$ cat src/rtl/decode_ctrl_pipe.sv
// decode_ctrl_pipe
//   Decodes a 32-bit instruction into the control bundle and registers it as
//   the ID/EX control register (1 cycle latency). Adds a valid/ready handshake,
//   flush, and load-use hazard bubbling with a parameterised bubble count.
//
// Ports
//   clk_i, rst_n_i        clock, synchronous active-low reset
//   instr_i, in_valid_i   instruction from IF/ID and its valid
//   in_ready_o            instruction accepted this cycle when in_valid_i=1
//   flush_i               discard the held bundle (taken branch/jump)
//   out_ready_i           EX accepts the bundle
//   out_valid_o           bundle valid
//   RegWrite_o .. Auipc_o registered controls; ImmSrc_o, ALUOp_o, J_o
//   rd_o, rs1_o, rs2_o, funct3_o, funct7b5_o   registered instruction fields
//   illegal_o             only with DECODE_ILLEGAL_TRAP_EN defined
//   hazard_stall_o        in_ready_o held low by load-use hazard logic
//
// Optional feature macro: DECODE_ILLEGAL_TRAP_EN (adds illegal_o).
//
// FSM states
//   state  | meaning
//   RUN    | normal operation, instructions may be accepted
//   BUBBLE | extra load-use bubbles still pending, in_ready_o held low

module decode_ctrl_pipe #(
    parameter int ILEN             = 32,
    parameter int IMMSRC_W         = 3,
    parameter int ALUOP_W          = 2,
    parameter int LOAD_USE_BUBBLES = 1
) (
    input  logic                clk_i,
    input  logic                rst_n_i,
    input  logic [ILEN-1:0]     instr_i,
    input  logic                in_valid_i,
    output logic                in_ready_o,
    input  logic                flush_i,
    input  logic                out_ready_i,
    output logic                out_valid_o,
    output logic                RegWrite_o,
    output logic                MemWrite_o,
    output logic                ALUSrc_o,
    output logic                ResultSrc_o,
    output logic                Branch_o,
    output logic                Auipc_o,
    output logic [IMMSRC_W-1:0] ImmSrc_o,
    output logic [ALUOP_W-1:0]  ALUOp_o,
    output logic [1:0]          J_o,
    output logic [4:0]          rd_o,
    output logic [4:0]          rs1_o,
    output logic [4:0]          rs2_o,
    output logic [2:0]          funct3_o,
    output logic                funct7b5_o,
`ifdef DECODE_ILLEGAL_TRAP_EN
    output logic                illegal_o,
`endif
    output logic                hazard_stall_o
);

    localparam logic [6:0] OPC_LOAD   = 7'b0000011;
    localparam logic [6:0] OPC_STORE  = 7'b0100011;
    localparam logic [6:0] OPC_OPIMM  = 7'b0010011;
    localparam logic [6:0] OPC_LUI    = 7'b0110111;
    localparam logic [6:0] OPC_AUIPC  = 7'b0010111;
    localparam logic [6:0] OPC_OP     = 7'b0110011;
    localparam logic [6:0] OPC_BRANCH = 7'b1100011;
    localparam logic [6:0] OPC_JAL    = 7'b1101111;
    localparam logic [6:0] OPC_JALR   = 7'b1100111;

    // Counter preset after the first bubble; only meaningful when bubbling is enabled.
    localparam logic [1:0] CNT_INIT = 2'((LOAD_USE_BUBBLES > 0) ? LOAD_USE_BUBBLES - 1 : 0);

    typedef enum logic {
        ST_RUN    = 1'b0,
        ST_BUBBLE = 1'b1
    } state_e;

    state_e state_q, state_d;
    logic [1:0] cnt_q, cnt_d;

    logic [6:0] opc;
    logic       op_f7_ok;
    logic       unused_instr;

    logic                dec_reg_write, dec_mem_write, dec_alu_src, dec_result_src;
    logic                dec_branch, dec_auipc, uses_rs1, uses_rs2;
    logic [IMMSRC_W-1:0] dec_imm_src;
    logic [ALUOP_W-1:0]  dec_alu_op;
    logic [1:0]          dec_j;

    logic                out_valid_q, reg_write_q, mem_write_q, alu_src_q, result_src_q;
    logic                branch_q, auipc_q, funct7b5_q;
    logic [IMMSRC_W-1:0] imm_src_q;
    logic [ALUOP_W-1:0]  alu_op_q;
    logic [1:0]          j_q;
    logic [4:0]          rd_q, rs1_q, rs2_q;
    logic [2:0]          funct3_q;

    logic hazard, accept, xfer;

    assign opc          = instr_i[6:0];
    assign unused_instr = ^instr_i;

`ifdef DECODE_ILLEGAL_TRAP_EN
    logic dec_illegal, illegal_q;
    assign op_f7_ok    = (instr_i[31:25] == 7'b0000000) || (instr_i[31:25] == 7'b0100000);
    assign dec_illegal = !(opc inside {OPC_LOAD, OPC_STORE, OPC_OPIMM, OPC_LUI, OPC_AUIPC,
                                       OPC_OP, OPC_BRANCH, OPC_JAL, OPC_JALR})
                         || ((opc == OPC_OP) && !op_f7_ok);
    assign illegal_o   = illegal_q;
`else
    assign op_f7_ok    = 1'b1;
`endif

    always_comb begin
        dec_reg_write  = 1'b0;
        dec_mem_write  = 1'b0;
        dec_alu_src    = 1'b0;
        dec_result_src = 1'b0;
        dec_branch     = 1'b0;
        dec_auipc      = 1'b0;
        dec_imm_src    = '0;
        dec_alu_op     = '0;
        dec_j          = 2'b00;
        uses_rs1       = 1'b0;
        uses_rs2       = 1'b0;
        case (opc)
            OPC_LOAD: begin
                dec_reg_write  = 1'b1;
                dec_alu_src    = 1'b1;
                dec_result_src = 1'b1;
                uses_rs1       = 1'b1;
            end
            OPC_STORE: begin
                dec_imm_src   = IMMSRC_W'(1);
                dec_alu_src   = 1'b1;
                dec_mem_write = 1'b1;
                uses_rs1      = 1'b1;
                uses_rs2      = 1'b1;
            end
            OPC_OPIMM: begin
                dec_reg_write = 1'b1;
                dec_alu_src   = 1'b1;
                dec_alu_op    = ALUOP_W'(2);
                uses_rs1      = 1'b1;
            end
            OPC_LUI, OPC_AUIPC: begin
                dec_reg_write = 1'b1;
                dec_imm_src   = IMMSRC_W'(4);
                dec_alu_src   = 1'b1;
                dec_alu_op    = ALUOP_W'(3);
                dec_auipc     = (opc == OPC_AUIPC);
            end
            OPC_OP: begin
                uses_rs1 = 1'b1;
                uses_rs2 = 1'b1;
                // An illegal funct7 leaves the bundle as a NOP.
                if (op_f7_ok) begin
                    dec_reg_write = 1'b1;
                    dec_alu_op    = ALUOP_W'(2);
                end
            end
            OPC_BRANCH: begin
                dec_imm_src = IMMSRC_W'(2);
                dec_branch  = 1'b1;
                dec_alu_op  = ALUOP_W'(1);
                uses_rs1    = 1'b1;
                uses_rs2    = 1'b1;
            end
            OPC_JAL: begin
                dec_reg_write = 1'b1;
                dec_imm_src   = IMMSRC_W'(3);
                dec_j         = 2'b01;
            end
            OPC_JALR: begin
                dec_reg_write = 1'b1;
                dec_alu_src   = 1'b1;
                dec_alu_op    = ALUOP_W'(2);
                dec_j         = 2'b10;
                uses_rs1      = 1'b1;
            end
            default: ;
        endcase
    end

    // A held load only stalls a consumer when it is actually leaving this cycle.
    assign hazard = (LOAD_USE_BUBBLES != 0) && in_valid_i && out_valid_q && result_src_q
                    && (rd_q != 5'd0) && out_ready_i
                    && ((uses_rs1 && (instr_i[19:15] == rd_q))
                        || (uses_rs2 && (instr_i[24:20] == rd_q)));

    assign xfer           = !out_valid_q || out_ready_i;
    assign in_ready_o     = rst_n_i && !flush_i && (state_q == ST_RUN) && !hazard && xfer;
    assign accept         = in_valid_i && in_ready_o;
    assign hazard_stall_o = rst_n_i && !flush_i
                            && ((state_q == ST_BUBBLE) || ((state_q == ST_RUN) && hazard));

    always_comb begin
        state_d = state_q;
        cnt_d   = cnt_q;
        if (flush_i) begin
            state_d = ST_RUN;
            cnt_d   = 2'd0;
        end else begin
            case (state_q)
                ST_RUN: begin
                    if (hazard) begin
                        cnt_d   = CNT_INIT;
                        state_d = (CNT_INIT != 2'd0) ? ST_BUBBLE : ST_RUN;
                    end
                end
                ST_BUBBLE: begin
                    if (cnt_q <= 2'd1) begin
                        cnt_d   = 2'd0;
                        state_d = ST_RUN;
                    end else begin
                        cnt_d = cnt_q - 2'd1;
                    end
                end
                default: begin
                    state_d = ST_RUN;
                    cnt_d   = 2'd0;
                end
            endcase
        end
    end

    always_ff @(posedge clk_i) begin
        if (!rst_n_i) begin
            state_q      <= ST_RUN;
            cnt_q        <= 2'd0;
            out_valid_q  <= 1'b0;
            reg_write_q  <= 1'b0;
            mem_write_q  <= 1'b0;
            alu_src_q    <= 1'b0;
            result_src_q <= 1'b0;
            branch_q     <= 1'b0;
            auipc_q      <= 1'b0;
            imm_src_q    <= '0;
            alu_op_q     <= '0;
            j_q          <= 2'b00;
            rd_q         <= 5'd0;
            rs1_q        <= 5'd0;
            rs2_q        <= 5'd0;
            funct3_q     <= 3'd0;
            funct7b5_q   <= 1'b0;
`ifdef DECODE_ILLEGAL_TRAP_EN
            illegal_q    <= 1'b0;
`endif
        end else begin
            state_q <= state_d;
            cnt_q   <= cnt_d;
            if (flush_i) begin
                out_valid_q <= 1'b0;
`ifdef DECODE_ILLEGAL_TRAP_EN
                illegal_q   <= 1'b0;
`endif
            end else if (accept) begin
                out_valid_q  <= 1'b1;
                reg_write_q  <= dec_reg_write;
                mem_write_q  <= dec_mem_write;
                alu_src_q    <= dec_alu_src;
                result_src_q <= dec_result_src;
                branch_q     <= dec_branch;
                auipc_q      <= dec_auipc;
                imm_src_q    <= dec_imm_src;
                alu_op_q     <= dec_alu_op;
                j_q          <= dec_j;
                rd_q         <= instr_i[11:7];
                rs1_q        <= instr_i[19:15];
                rs2_q        <= instr_i[24:20];
                funct3_q     <= instr_i[14:12];
                funct7b5_q   <= instr_i[30];
`ifdef DECODE_ILLEGAL_TRAP_EN
                illegal_q    <= dec_illegal;
`endif
            end else if (xfer) begin
                out_valid_q <= 1'b0;
`ifdef DECODE_ILLEGAL_TRAP_EN
                illegal_q   <= 1'b0;
`endif
            end
        end
    end

    assign out_valid_o = out_valid_q;
    assign RegWrite_o  = reg_write_q;
    assign MemWrite_o  = mem_write_q;
    assign ALUSrc_o    = alu_src_q;
    assign ResultSrc_o = result_src_q;
    assign Branch_o    = branch_q;
    assign Auipc_o     = auipc_q;
    assign ImmSrc_o    = imm_src_q;
    assign ALUOp_o     = alu_op_q;
    assign J_o         = j_q;
    assign rd_o        = rd_q;
    assign rs1_o       = rs1_q;
    assign rs2_o       = rs2_q;
    assign funct3_o    = funct3_q;
    assign funct7b5_o  = funct7b5_q;

endmodule

$ cat config.mk
export PLATFORM = ihp-sg13g2
export DESIGN_NAME = decode_ctrl_pipe
export DESIGN_NICKNAME = d
export VERILOG_FILES = /design/src/rtl/decode_ctrl_pipe.sv
export SDC_FILE = /design/constraint.sdc
export NUM_CORES = 1
export LEC_CHECK = 0
export BUFFER_PORTS_ARGS = -buffer_cell sg13g2_buf_2
export CORE_MARGIN = 20
export CORE_UTILIZATION = 30
export DETAILED_ROUTE_END_ITERATION = 8
export PLACE_DENSITY = 0.63
export SYNTH_ARGS = -nofsm -noshare
export SYNTH_HDL_FRONTEND = slang
export SYNTH_SLANG_ARGS = --single-unit
export TNS_END_PERCENT = 10
$ cat constraint.sdc
create_clock -name clk_i -period 1.6 [get_ports clk_i]
set_input_delay 0.16 -clock clk_i [delete_from_list [all_inputs] [get_ports clk_i]]
set_output_delay 0.16 -clock clk_i [all_outputs]
set_load 0.01 [all_outputs]
# Word level (Yosys, flattened, before mapping)

Cells that the tools add are included.

Bits in registers: 36
Bits of input ports: 37
Output and inout port bits: 35
Logic and storage cells: 82

Add/subtract/negate cells: 1
Order comparisons: 1
Equal/unequal tests: 12
Multiplexer cells: 18
Bitwise logic cells: 3
Reductions and logical operators: 30

Operators by type and width:

| kind                                                                  | number |
|---|---|
| 7-bit by 6-bit equality test with 1-bit output, second input constant | 3 |
| 7-bit equality test, second input constant                            | 3 |
| 7-bit by 5-bit equality test with 1-bit output, second input constant | 2 |
| 1-bit logical AND                                                     | 14 |
| 3-bit one-hot mux with 4 select lines                                 | 1 |
| 6-bit OR reduction                                                    | 2 |
| 1-bit 2-to-1 mux                                                      | 11 |
| 5-bit equality test                                                   | 2 |
| 2-bit one-hot mux with 2 select lines                                 | 2 |
| 7-bit by 2-bit equality test with 1-bit output, second input constant | 1 |
| 7-bit OR reduction                                                    | 1 |
| 2-bit one-hot mux with 3 select lines                                 | 1 |
| 3-bit OR reduction                                                    | 2 |
| 5-bit nonzero test                                                    | 1 |
| 2-bit 2-to-1 mux                                                      | 2 |
| 2-bit OR reduction                                                    | 2 |
| 1-bit zero test                                                       | 3 |
| 1-bit logical OR                                                      | 3 |
| 1-bit inverter                                                        | 3 |
| 2-bit by 1-bit <= comparator with 1-bit output, second input constant | 1 |
| 2-bit != test, second input constant                                  | 1 |
| 1-bit one-hot mux with 2 select lines                                 | 1 |
| 2-bit AND reduction                                                   | 1 |
| 2-bit nonzero test                                                    | 1 |
| 2-bit by 1-bit subtractor with 2-bit output, second input constant    | 1 |

# Logic depth before layout (Yosys ltp)

Gate-level depths: netlist (run 1).

Word-level depth: 11
Mapped depth: 9
Gate-level depth less buffers: 6

# Worst setup path after synthesis (run 1)

No wires, ideal clock.

Path kind: input -> register
From: input instr_i[3]
To: register reg_write_q, in the netlist RegWrite_o
Library setup time: 0.122 ns
Data arrival time: 1.203 ns
Required time: 1.478 ns
Path slack: 0.275 ns
Stages: 8
Path buffers: 2
Cell sequence: nand3b_1 nor4_2 nand4_1 a21o_1 nand2_2 buf_8 buf_16 mux2_1

Word-level cells in the longest chain between the ends: 11
Elaborated cells between the ends (all ways): 24
Those cells by class: eq/ne: 9; mux: 3; reduce/logical: 12

RTL lines:

| item                                                                      | RTL line | source |
|---|---|---|
| start: declaration                                                        | 33       | `input logic [ILEN-1:0] instr_i,` |
| 7-bit by 6-bit equality test with 1-bit output (tied with other cells)    | 126      | `case (opc)` |
| 6-bit OR reduction (no line) / 3-bit OR reduction (equally long branches) | n/a      |  |
| 1-bit 2-to-1 mux                                                          | 126      |  |
| 1-bit logical AND, on equally long branches                               | 188, 189 |  |
| 1-bit logical OR                                                          | 189      | `\|\| (uses_rs2 && (instr_i[24:20] == rd_q)));` |
| 1-bit logical AND                                                         | 188      | `&& ((uses_rs1 && (instr_i[19:15] == rd_q))` |
| 1-bit zero test                                                           | 192      | `assign in_ready_o = rst_n_i && !flush_i && (state_q == ST_RUN) && !hazard && xfer;` |
| 1-bit logical AND (2 in a row)                                            | 192      |  |
| 1-bit logical AND                                                         | 193      | `assign accept = in_valid_i && in_ready_o;` |
| 2-bit AND reduction (no line)                                             | n/a      |  |
| end signal: assignment                                                    | 259      | `reg_write_q <= dec_reg_write;` |
| end: declaration                                                          | 90       | `logic out_valid_q, reg_write_q, mem_write_q, alu_src_q, result_src_q;` |

Several ways; a longest one is shown, not always the timed one.
A chain may end at the register's enable or synchronous reset.

# Worst setup path after layout (run 1)

From: register rd_q[2], in the netlist rd_o[2]
To: output hazard_stall_o

Word-level cells in the longest chain between the ends: 7
Elaborated cells between the ends (all ways): 12
Those cells by class: eq/ne: 2; reduce/logical: 10

RTL lines:

| item                                                         | RTL line      | source |
|---|---|---|
| start: declaration                                           | 95            | `logic [4:0] rd_q, rs1_q, rs2_q;` |
| start signal: assignment                                     | 268           | `rd_q <= instr_i[11:7];` |
| 5-bit equality test (tied with other cells)                  | 188           |  |
| 1-bit logical AND, on equally long branches                  | 188, 187, 189 |  |
| 1-bit logical OR / 1-bit logical AND (equally long branches) | 189, 187      |  |
| 1-bit logical AND (*)                                        | 188           |  |
| 1-bit logical AND (*)                                        | 195           | `&& ((state_q == ST_BUBBLE) \|\| ((state_q == ST_RUN) && hazard));` |
| 1-bit logical OR (*)                                         | 195           |  |
| 1-bit logical AND (*)                                        | 195           |  |
| end: declaration                                             | 56            | `output logic hazard_stall_o` |

Mark *: on every way between the ends. The rest lies on a longest branch, timed or not.

==> results.sh, run 1 <==
export IMPL_track_usage=0.0520
export IMPL_fillers=754
export IMPL_core_sq_um=11400
export IMPL_ir_worst_vdd_mv=3.14
export IMPL_drive_above_1_share=0.252
export IMPL_synth_comb_area_leader="simple AND/OR/NAND/NOR gates"
export IMPL_max_cap_violations=0
export IMPL_synth_compound_area_frac=0.0862
export IMPL_cts_hold_buf=0
export IMPL_rows=28
export IMPL_cp_num_buf_inv=1
export IMPL_dp_hpwl_microns=6660
export IMPL_grt_pass1_vias=1856
export IMPL_slew_headroom=0.888
export IMPL_fin_setup_tns_ps=0
export IMPL_synth_simple_area_share=0.245
export IMPL_path_cells="xor2_1 > nor4_1 > nand4_1 > a21o_1 > nand2b_1 > and2_1 > buf_2"
export IMPL_drt_wirelength_per_cell_microns=25.2
export IMPL_crit_slowest_cell="dfrbpq_1"
export IMPL_syn_inst=200
export IMPL_routed_wl_microns=8090
export IMPL_period_needed_ps=1480
export IMPL_fin_skew_ps=6.86
export IMPL_slew_violations=0
export IMPL_die_w_microns=149
export IMPL_status="completed"
export IMPL_rsz0062_at_grt="no"
export IMPL_synth_seq_cells=36
export IMPL_p_leak_nw=444
export IMPL_drc=0
export IMPL_hold_violations=0
export IMPL_nets=356
export IMPL_tap_cell_count=0
export IMPL_worstMarginPinSlew_ps=282
export IMPL_cts_tree="done"
export IMPL_cpPeakStageDelay_ps=230
export IMPL_grt_max_degree=9
export IMPL_avgSynthCellArea_sq_um=17.7
export IMPL_clk_pin_slew_ps=40
export IMPL_path_max_fanout=5
export IMPL_areaGrowthSynthToFinish_pct=29.1
export IMPL_post_route_period_util=0.923
export IMPL_end_kind="primary output"
export IMPL_drtIter0Drc=52
export IMPL_gp_congestion=0.494
export IMPL_yosysUniqueCellTypes=32
export IMPL_total_power_mw=1.86
export IMPL_root_buffer="buf_4"
export IMPL_cp_arrival_ps=1320
export IMPL_clk_latency_ps=230
export IMPL_dp_slack_ps=69.8
export IMPL_vias=1754
export IMPL_synth_xor_area_frac=0.0451
export IMPL_synthesis_area_sq_um=3540
export IMPL_first_pass_iters=4
export IMPL_fmax_mhz=677
export IMPL_cp_required_ps=1440
export IMPL_start_util=0.310
export IMPL_grt_overflow_total=0
export IMPL_avgViaCountPerCell=5.46
export IMPL_cpLargestDelayFamily="simple AND/OR/NAND/NOR gates"
export IMPL_insertedDiodeCount=0
export IMPL_clkSinkCount=36
export IMPL_synth_warnings=1
export IMPL_drv_fanout=0
export IMPL_port_buffers=65
export IMPL_startpoint_type="flip-flop"
export IMPL_ys_flop_type="dfrbpq_1"
export IMPL_drtAntennaViolNets=0
export IMPL_crit_type="flip-flop to primary output"
export IMPL_antenna_found_initial=0
export IMPL_setup_violations=0
export IMPL_pwr_density_cell_nw_per_um2=407
export IMPL_synth_mux_area_frac=0.0821
export IMPL_yosysSeqAreaShare=0.498
export IMPL_ios=72
export IMPL_dieHeight_microns=149
export IMPL_cts_buffer_depth=2
export IMPL_hold_path_class="primary input to flip-flop"
export IMPL_fin_ws_ps=124
export IMPL_grt_pass1_wl_microns=12100
export IMPL_cts_buffers=9
export IMPL_fp_dieArea_sq_um=22100
export IMPL_cts_max_level=3
path summary, 6_finish.rpt:
kind                            cells after the start        endpoint   startpoint  slack (ps)
worst max register to register                      8        ALUSrc_o      rd_o[2]         210
worst min-delay path                                3        rs1_o[2]  instr_i[17]         100
worst min register to register                      2        cnt_q[1]     cnt_q[1]         290
worst max-delay path                                7  hazard_stall_o      rd_o[2]         120
per-layer routing:
layer | global-route usage | wire [microns]
Metal2 | 0.127 | 4190
Metal4 | 0 | 191
Metal3 | 0.0860 | 3700
Metal5 | 0 | 3
synth_stat cells (all sizes together) (2+ instances only):
cell type,instances,area share
a21o,5,0.018
a21oi,7,0.019
and2,21,0.054
buf,9,0.036
dfrbpq,36,0.50
inv,3,0.0046
mux2,16,0.082
nand2,21,0.044
nand2b,5,0.013
nand3,13,0.033
nand3b,3,0.011
nand4,4,0.012
nor2,5,0.011
nor2b,4,0.010
nor3,5,0.013
nor4,5,0.018
o21ai,19,0.049
or2,2,0.0051
or4,3,0.012
xnor2,4,0.016
xor2,7,0.029
layout by cell type, fill, tap and decap left out, types with 3 or more instances in the layout:
cell type / netlist / routed
xor2_1: 7 / 7
and2_1: 21 / 21
nor4_1: 4 / 4
nand2b_1: 5 / 5
dfrbpq_1: 36 / 36
buf_2: 1 / 65
inv_1: 3 / 7
or4_1: 3 / 3
tiehi: 1 / 36
buf_1: 5 / 14
a21o_1: 5 / 5
mux2_1: 16 / 16
nor2_1: 4 / 4
xnor2_1: 4 / 4
o21ai_1: 19 / 19
nor2b_1: 4 / 4
nand3_1: 13 / 13
a21oi_1: 6 / 6
buf_4: 1 / 10
nor3_1: 5 / 5
nand2_1: 20 / 20
nand4_1: 4 / 4
nand3b_1: 3 / 3
worst reg2reg max path: stages (launching register included):
cell and delay, ps:
dfrbpq_1 230, xor2_1 120, nor4_1 120, nand4_1 180, a21o_1 190, buf_1 90, nand2_2 70, buf_8 110
mux2_1 160
kinds of logic (layout without fill, tap and decap cells):
group           count (synthesis)  in the layout
buf+inv                        12             98
simple gates                   93             93
flops                          36             36
xor+xnor                       11             11
mux                            16             16
compound gates                 31             31
other cells                     1             36
through the flow:
step | instance area, sq um | util | hold WS [ps] | std cells
5_1_grt | 4570 | 0.400 | 76.0 | 321
4_1_cts | 4560 | 0.399 | 90.5 | 320
3_5_place_dp | 4410 | 0.386 | 274 | 307
6_report | 4570 | 0.400 | 102 | 321
3_3_place_gp | 4410 | 0.386 | 256 | 307
2_1_floorplan | 3790 | - | 248 | 235
registers in the layout (all words and copies together), names as in the netlist:
name         flops
rd_o             5
rs1_o            5
rs2_o            5
ImmSrc_o         3
funct3_o         3
ALUOp_o          2
J_o              2
cnt_q            2
ALUSrc_o         1
Auipc_o          1
Branch_o         1
MemWrite_o       1
RegWrite_o       1
ResultSrc_o      1
funct7b5_o       1
out_valid_o      1
state_q          1
repair_timing:
| action | CTS | global route |
|---|---|---|
| gates resized for setup | 0 | 0 |
| setup endpoints to repair | 0 | 2 |
| hold endpoints to repair | 0 | 0 |
| setup buffers | 0 | 1 |
where the power goes:
| part | switching, mW | total, mW | internal (mW) |
|---|---|---|---|
| registers | 0.0126 | 1.26 | 1.25 |
| logic | 0.0842 | 0.161 | 0.0771 |
| clock network | 0.223 | 0.437 | 0.213 |
cell type report:
type	count	area, sq um	share of cell area
Clock buffer	9	131	0.0286
Clock inverter	4	21.8	0.00477
Inverter	3	16.3	0.00357
Multi-Input combinational cell	151	1620	0.355
Sequential cell	36	1760	0.386
Tie cell	36	261	0.0572
Timing Repair Buffer	82	753	0.165
(Power assumes the default switching activity.)
==> run 2: changes to the inputs <==
--- a/config.mk
+++ b/config.mk
@@ -5,11 +5,13 @@
 export SDC_FILE = /design/constraint.sdc
 export NUM_CORES = 1
 export LEC_CHECK = 0
+export ABC_AREA = 1
 export BUFFER_PORTS_ARGS = -buffer_cell sg13g2_buf_2
 export CORE_MARGIN = 20
 export CORE_UTILIZATION = 30
+export CTS_CLUSTER_SIZE = 8
 export DETAILED_ROUTE_END_ITERATION = 8
-export PLACE_DENSITY = 0.63
+export PLACE_DENSITY = 0.61
 export SYNTH_ARGS = -nofsm -noshare
 export SYNTH_HDL_FRONTEND = slang
 export SYNTH_SLANG_ARGS = --single-unit
==> constraint.sdc (replaced) <==
create_clock -name clk_i -period 1.8 [get_ports clk_i]
set_input_delay 0.18 -clock clk_i [delete_from_list [all_inputs] [get_ports clk_i]]
set_output_delay 0.18 -clock clk_i [all_outputs]
set_load 0.01 [all_outputs]
==> run 2 against run 1 <==
  * Sequential share of layout area decreased by 2.7 points
  * Worst hold slack improved by 23 ps
  * Critical path depth increased by 5
  * Setup slack improved by 140 ps
  * Cell area increased by 7.6%
  * Critical path type is now flip-flop to flip-flop
  * Critical endpoint is now rs2_o[0]
  * Largest power group unchanged
==> results.sh, run 2 <==
export IMPL_track_usage=0.0481
export IMPL_grt_pass1_vias=1995
export IMPL_clkSinkCount=36
export IMPL_drt_wirelength_per_cell_microns=20.1
export IMPL_ys_top_cells_by_count="nor2_1 (67), nand2_2 (40), nand2_1 (39)"
export IMPL_rsz0062_at_grt="no"
export IMPL_fp_dieArea_sq_um=24400
export IMPL_synth_most_common_cell="nor2_1"
export IMPL_grt_max_degree=9
export IMPL_core_sq_um=13100
export IMPL_routed_wl_metal4_microns=229
export IMPL_path_max_fanout=8
export IMPL_cts_resized=0
export IMPL_ios=72
export IMPL_drtAntennaViolNets=0
export IMPL_root_buffer="buf_4"
export IMPL_clk_latency_ps=230
export IMPL_first_pass_iters=4
export IMPL_p_leak_nw=526
export IMPL_final_cell_mix="nor2_1 (67), buf_2 (67), nand2_2 (40), inv_1 (40), nand2_1 (39)"
export IMPL_synth_warnings=1
export IMPL_cts_buffer_depth=2
export IMPL_syn_inst=292
export IMPL_avgSynthCellArea_sq_um=13.9
export IMPL_yosysTopAreaCell="dfrbpq_1"
export IMPL_cts_buffers=9
export IMPL_startpoint_type="flip-flop"
export IMPL_tap_cell_count=0
export IMPL_hold_path_class="primary input to flip-flop"
export IMPL_ir_worst_vdd_mv=4.53
export IMPL_routed_top_layer="Metal4"
export IMPL_cts_hold_buf=0
export IMPL_period_needed_ps=1530
export IMPL_routed_wl_microns=8200
export IMPL_worstMarginPinSlew_ps=388
export IMPL_antenna_found_initial=0
export IMPL_dp_hpwl_microns=6810
export IMPL_cp_arrival_ps=1650
export IMPL_nets=444
export IMPL_gp_congestion=0.500
export IMPL_drc=0
export IMPL_die_w_microns=156
export IMPL_drv_fanout=0
export IMPL_total_power_mw=1.71
export IMPL_setup_violations=0
export IMPL_cts_setup_buffers=0
export IMPL_status="completed"
export IMPL_crit_type="flip-flop to flip-flop"
export IMPL_cp_required_ps=1920
export IMPL_grt_overflow_total=0
export IMPL_port_buffers=65
export IMPL_vias=1913
export IMPL_yosysSeqAreaShare=0.435
export IMPL_metal2_length_microns=4550
export IMPL_clk_pin_slew_ps=40
export IMPL_drtIter0Drc=67
export IMPL_synth_seq_cells=36
export IMPL_ys_flop_type="dfrbpq_1"
export IMPL_post_route_period_util=0.852
export IMPL_rows=30
export IMPL_drive_above_1_share=0.306
export IMPL_yosys_top_cells_area="dfrbpq_1 (43%), nor2_1 (12%), nand2_2 (11%), nand2_1 (7.0%), inv_1 (4.8%)"
export IMPL_fmax_mhz=652
export IMPL_pwr_density_cell_nw_per_um2=348
export IMPL_grt_pass1_wl_microns=12600
export IMPL_insertedDiodeCount=0
export IMPL_areaGrowthSynthToFinish_pct=21.2
export IMPL_dieHeight_microns=156
export IMPL_slew_headroom=0.845
export IMPL_max_cap_violations=0
export IMPL_cts_tree="done"
export IMPL_fin_skew_ps=3.91
export IMPL_fin_setup_tns_ps=0
export IMPL_cts_max_level=3
export IMPL_wl_metal3_microns=3430
export IMPL_yosysUniqueCellTypes=25
export IMPL_start_util=0.309
export IMPL_slew_violations=0
export IMPL_end_kind="flip-flop"
export IMPL_synthesis_area_sq_um=4060
export IMPL_hold_violations=0
export IMPL_avgViaCountPerCell=4.68
export IMPL_yosysTopAreaCellShare=0.435
-- run 2: layer usage --
metal | vias to the layer above | global-route usage
Metal4 | 0 | 0.00381
Metal3 | 36 | 0.0739
Metal2 | 783 | 0.121
Metal5 | - | 0
Metal1 | 1094 | -
-- run 2: layout make-up --
type,instances,area [sq um]
Clock inverter,4,21.8
Multi-Input combinational cell,204,1810
Tie cell,36,261
Timing Repair Buffer,80,702
Inverter,40,229
Sequential cell,36,1760
Fill cell,904,8200
Clock buffer,9,131
-- run 2: kinds of logic (layout without fill, tap and decap cells) --
family                 after synthesis  count (layout)  synth area share
XOR/XNOR                             9               9            0.0322
AO/OA/AOI/OAI                        8               8            0.0179
AND/OR/NAND/NOR                    187             187             0.396
other                                1              36           0.00179
buffers and inverters               51             133             0.118
flip-flops                          36              36             0.435
-- run 2: power breakdown --
| group | switching (mW) | internal (mW) |
|---|---|---|
| registers | 0.0141 | 1.12 |
| logic | 0.103 | 0.0821 |
| clock network | 0.196 | 0.190 |
-- run 2: worst paths after layout --
check              startpoint          end  slack [ps]  cells past startpoint
setup / recovery      rd_o[3]     rs2_o[0]         270                     12
hold / removal    instr_i[12]  funct3_o[0]         120                      3
setup reg to reg      rd_o[3]     rs2_o[0]         270                     12
hold reg to reg      cnt_q[1]     cnt_q[1]         280                      2
-- run 2: through the flow --
stage	util	setup WS [ps]	area [sq um]	hold WS, ps	cells
after global placement	0.363	198	4760	268	396
after CTS	0.375	258	4920	112	409
after floorplan	-	626	4310	256	327
after global routing	0.375	82.5	4920	106	409
after detailed placement	0.363	187	4760	277	396
final	0.375	267	4920	125	409
-- run 2: worst max-delay path: stages (launching register included) --
cell	delay, ps
dfrbpq_1	260
xnor2_1	130
nand3_1	110
nor2b_1	110
nand2_1	90
nand2_2	40
nand2_2	60
nand4_1	70
buf_1	180
buf_1	230
nand2_2	80
nand2_2	30
nor2_1	30
==> run 3: changes to the inputs <==
--- a/config.mk
+++ b/config.mk
@@ -7,6 +7,7 @@
 export LEC_CHECK = 0
 export ABC_AREA = 1
 export BUFFER_PORTS_ARGS = -buffer_cell sg13g2_buf_2
+export CORE_ASPECT_RATIO = 0.9
 export CORE_MARGIN = 20
 export CORE_UTILIZATION = 30
 export CTS_CLUSTER_SIZE = 8
==> run 3 against run 2 <==
  * Die area about the same
  * Fmax rose by 2.8%
  * Cell count grew 0.49%
  * Sequential share of layout area fell by 0.11 points
  * Clock skew rose by 2.0 ps
  * Combinational power about the same
  * Clock power up 2%
  * Register-to-register slack improved by 40 ps
  * Routed wire length fell by 1.7%
  * Cell area is 0.30% higher
  * Non-clock buffer count increased by 2
  * Critical path depth is the same
  * Highest routed layer unchanged
==> results.sh, run 3 (synthesis results as in run 2) <==
export IMPL_status="completed"
export IMPL_grt_pass1_vias=1957
export IMPL_dp_hpwl_microns=6720
export IMPL_drtIter0Drc=53
export IMPL_fin_skew_ps=5.96
export IMPL_post_route_period_util=0.828
export IMPL_track_usage=0.0474
export IMPL_routed_wl_microns=8060
export IMPL_rrSetupSlack_ps=310
export IMPL_clkSinkCount=36
export IMPL_slew_headroom=0.834
export IMPL_power_share_sequential=0.662
export IMPL_netSwitchingPower_mw=0.321
export IMPL_fp_dieArea_sq_um=24400
export IMPL_fmax_mhz=671
export IMPL_period_needed_ps=1490
export IMPL_ir_worst_vdd_mv=4.98
export IMPL_rows=28
export IMPL_path_max_fanout=8
export IMPL_drt_wirelength_per_cell_microns=19.6
export IMPL_antenna_found_initial=0
export IMPL_start_util=0.314
export IMPL_fin_setup_tns_ps=0
export IMPL_startpoint_type="flip-flop"
export IMPL_insertedDiodeCount=0
export IMPL_holdPathStages=3
export IMPL_avgViaCountPerCell=4.52
export IMPL_reg2reg_depth=12
export IMPL_hold_path_class="primary input to flip-flop"
export IMPL_drive_above_1_share=0.304
export IMPL_pwr_share_comb=0.108
export IMPL_tap_cell_count=0
export IMPL_grt_overflow_total=0
export IMPL_critPathLaunch="rd_o[4]"
export IMPL_clk_pin_slew_ps=40
export IMPL_drc=0
export IMPL_max_cap_violations=0
export IMPL_gp_congestion=0.530
export IMPL_p_int_mw=1.40
export IMPL_ios=72
export IMPL_vias=1856
export IMPL_rsz0062_at_grt="no"
export IMPL_dp_slack_ps=198
export IMPL_areaGrowthSynthToFinish_pct=21.6
export IMPL_hold_start="instr_i[30]"
export IMPL_clk_latency_ps=230
export IMPL_root_buffer="buf_4"
export IMPL_end_kind="flip-flop"
export IMPL_pwr_density_cell_nw_per_um2=348
export IMPL_final_cell_mix="nor2_1 (67), buf_2 (67), nand2_2 (40), inv_1 (40), nand2_1 (39)"
export IMPL_worstMarginPinSlew_ps=417
export IMPL_first_pass_iters=4
export IMPL_cts_hold_buf=0
export IMPL_cts_buffers=9
export IMPL_fin_ws_ps=309
export IMPL_cts_setup_buffers=0
export IMPL_switching_share=0.187
export IMPL_p_leak_nw=517
export IMPL_hold_violations=0
export IMPL_grt_pass1_wl_microns=12500
export IMPL_grt_max_degree=9
export IMPL_cts_buffer_depth=2
export IMPL_nets=446
export IMPL_slew_violations=0
export IMPL_crit_type="flip-flop to flip-flop"
export IMPL_cts_tree="done"
export IMPL_cp_required_ps=1900
export IMPL_drtAntennaViolNets=0
export IMPL_setup_violations=0
export IMPL_total_power_mw=1.72
export IMPL_cp_arrival_ps=1600
export IMPL_dieHeight_microns=150
export IMPL_die_w_microns=163
export IMPL_cts_max_level=3
export IMPL_clkPwrFrac=0.229
export IMPL_cts_resized=0
export IMPL_core_sq_um=12900
export IMPL_port_buffers=65
export IMPL_reg2reg_from="rd_o[4]"
export IMPL_drv_fanout=0
[run 3: cell types whose count changed in the layout (fill, tap and decap cells not counted)]
cell | before | now
buf_1 | 13 | 15
[run 3: final timing paths]
check	endpoint
min reg2reg	cnt_q[1]
max	rs2_o[4]
max reg2reg	rs2_o[4]
min	funct7b5_o
[run 3: layout make-up]
class / instances / area (sq um)
clock buffers: 9 / 131
clock inverters: 4 / 21.8
fillers: 867 / 7970
inverters: 40 / 229
multi-input cells: 204 / 1810
flip-flops and latches: 36 / 1760
tie cells: 36 / 261
repair buffers: 82 / 717
[run 3: layer usage]
layer	wire (microns)	global-route usage	part of all wire	vias to the layer above
Metal1	-	-	-	1100
Metal5	0	0	0	-
Metal3	3690	0.0785	0.46	6
Metal4	12	0	0.0015	0
Metal2	4360	0.116	0.54	750
[run 3: worst max-delay path, cell delays in order (launching register included)]
cell      delay [ps]
dfrbpq_1         240
inv_1             80
nand2_1           40
nand2_1           70
nor3_1            90
nand3_1          130
nand2_2           60
nand2_2           60
nand4_1           80
buf_2            140
buf_1            220
nor2_1            80
nor2_1            80
[run 3: per-stage QoR]
step                      hold slack [ps]  instance area [sq um]   util  std cells
after floorplan                       256                   4310      -        327
after global placement                270                   4780  0.370        398
after detailed placement              286                   4780  0.370        398
after CTS                             115                   4930  0.382        411
after global routing                  105                   4930  0.382        411
final                                 127                   4930  0.382        411
[run 3: power by group through the flow]
stage               clock, mW  sequential, mW  combinational [mW]
floorplan                   0            1.16               0.117
global placement            0            1.15               0.187
detailed placement          0            1.15               0.188
CTS                     0.412            1.14               0.189
global route            0.440            1.14               0.211
finish                  0.394            1.14               0.186
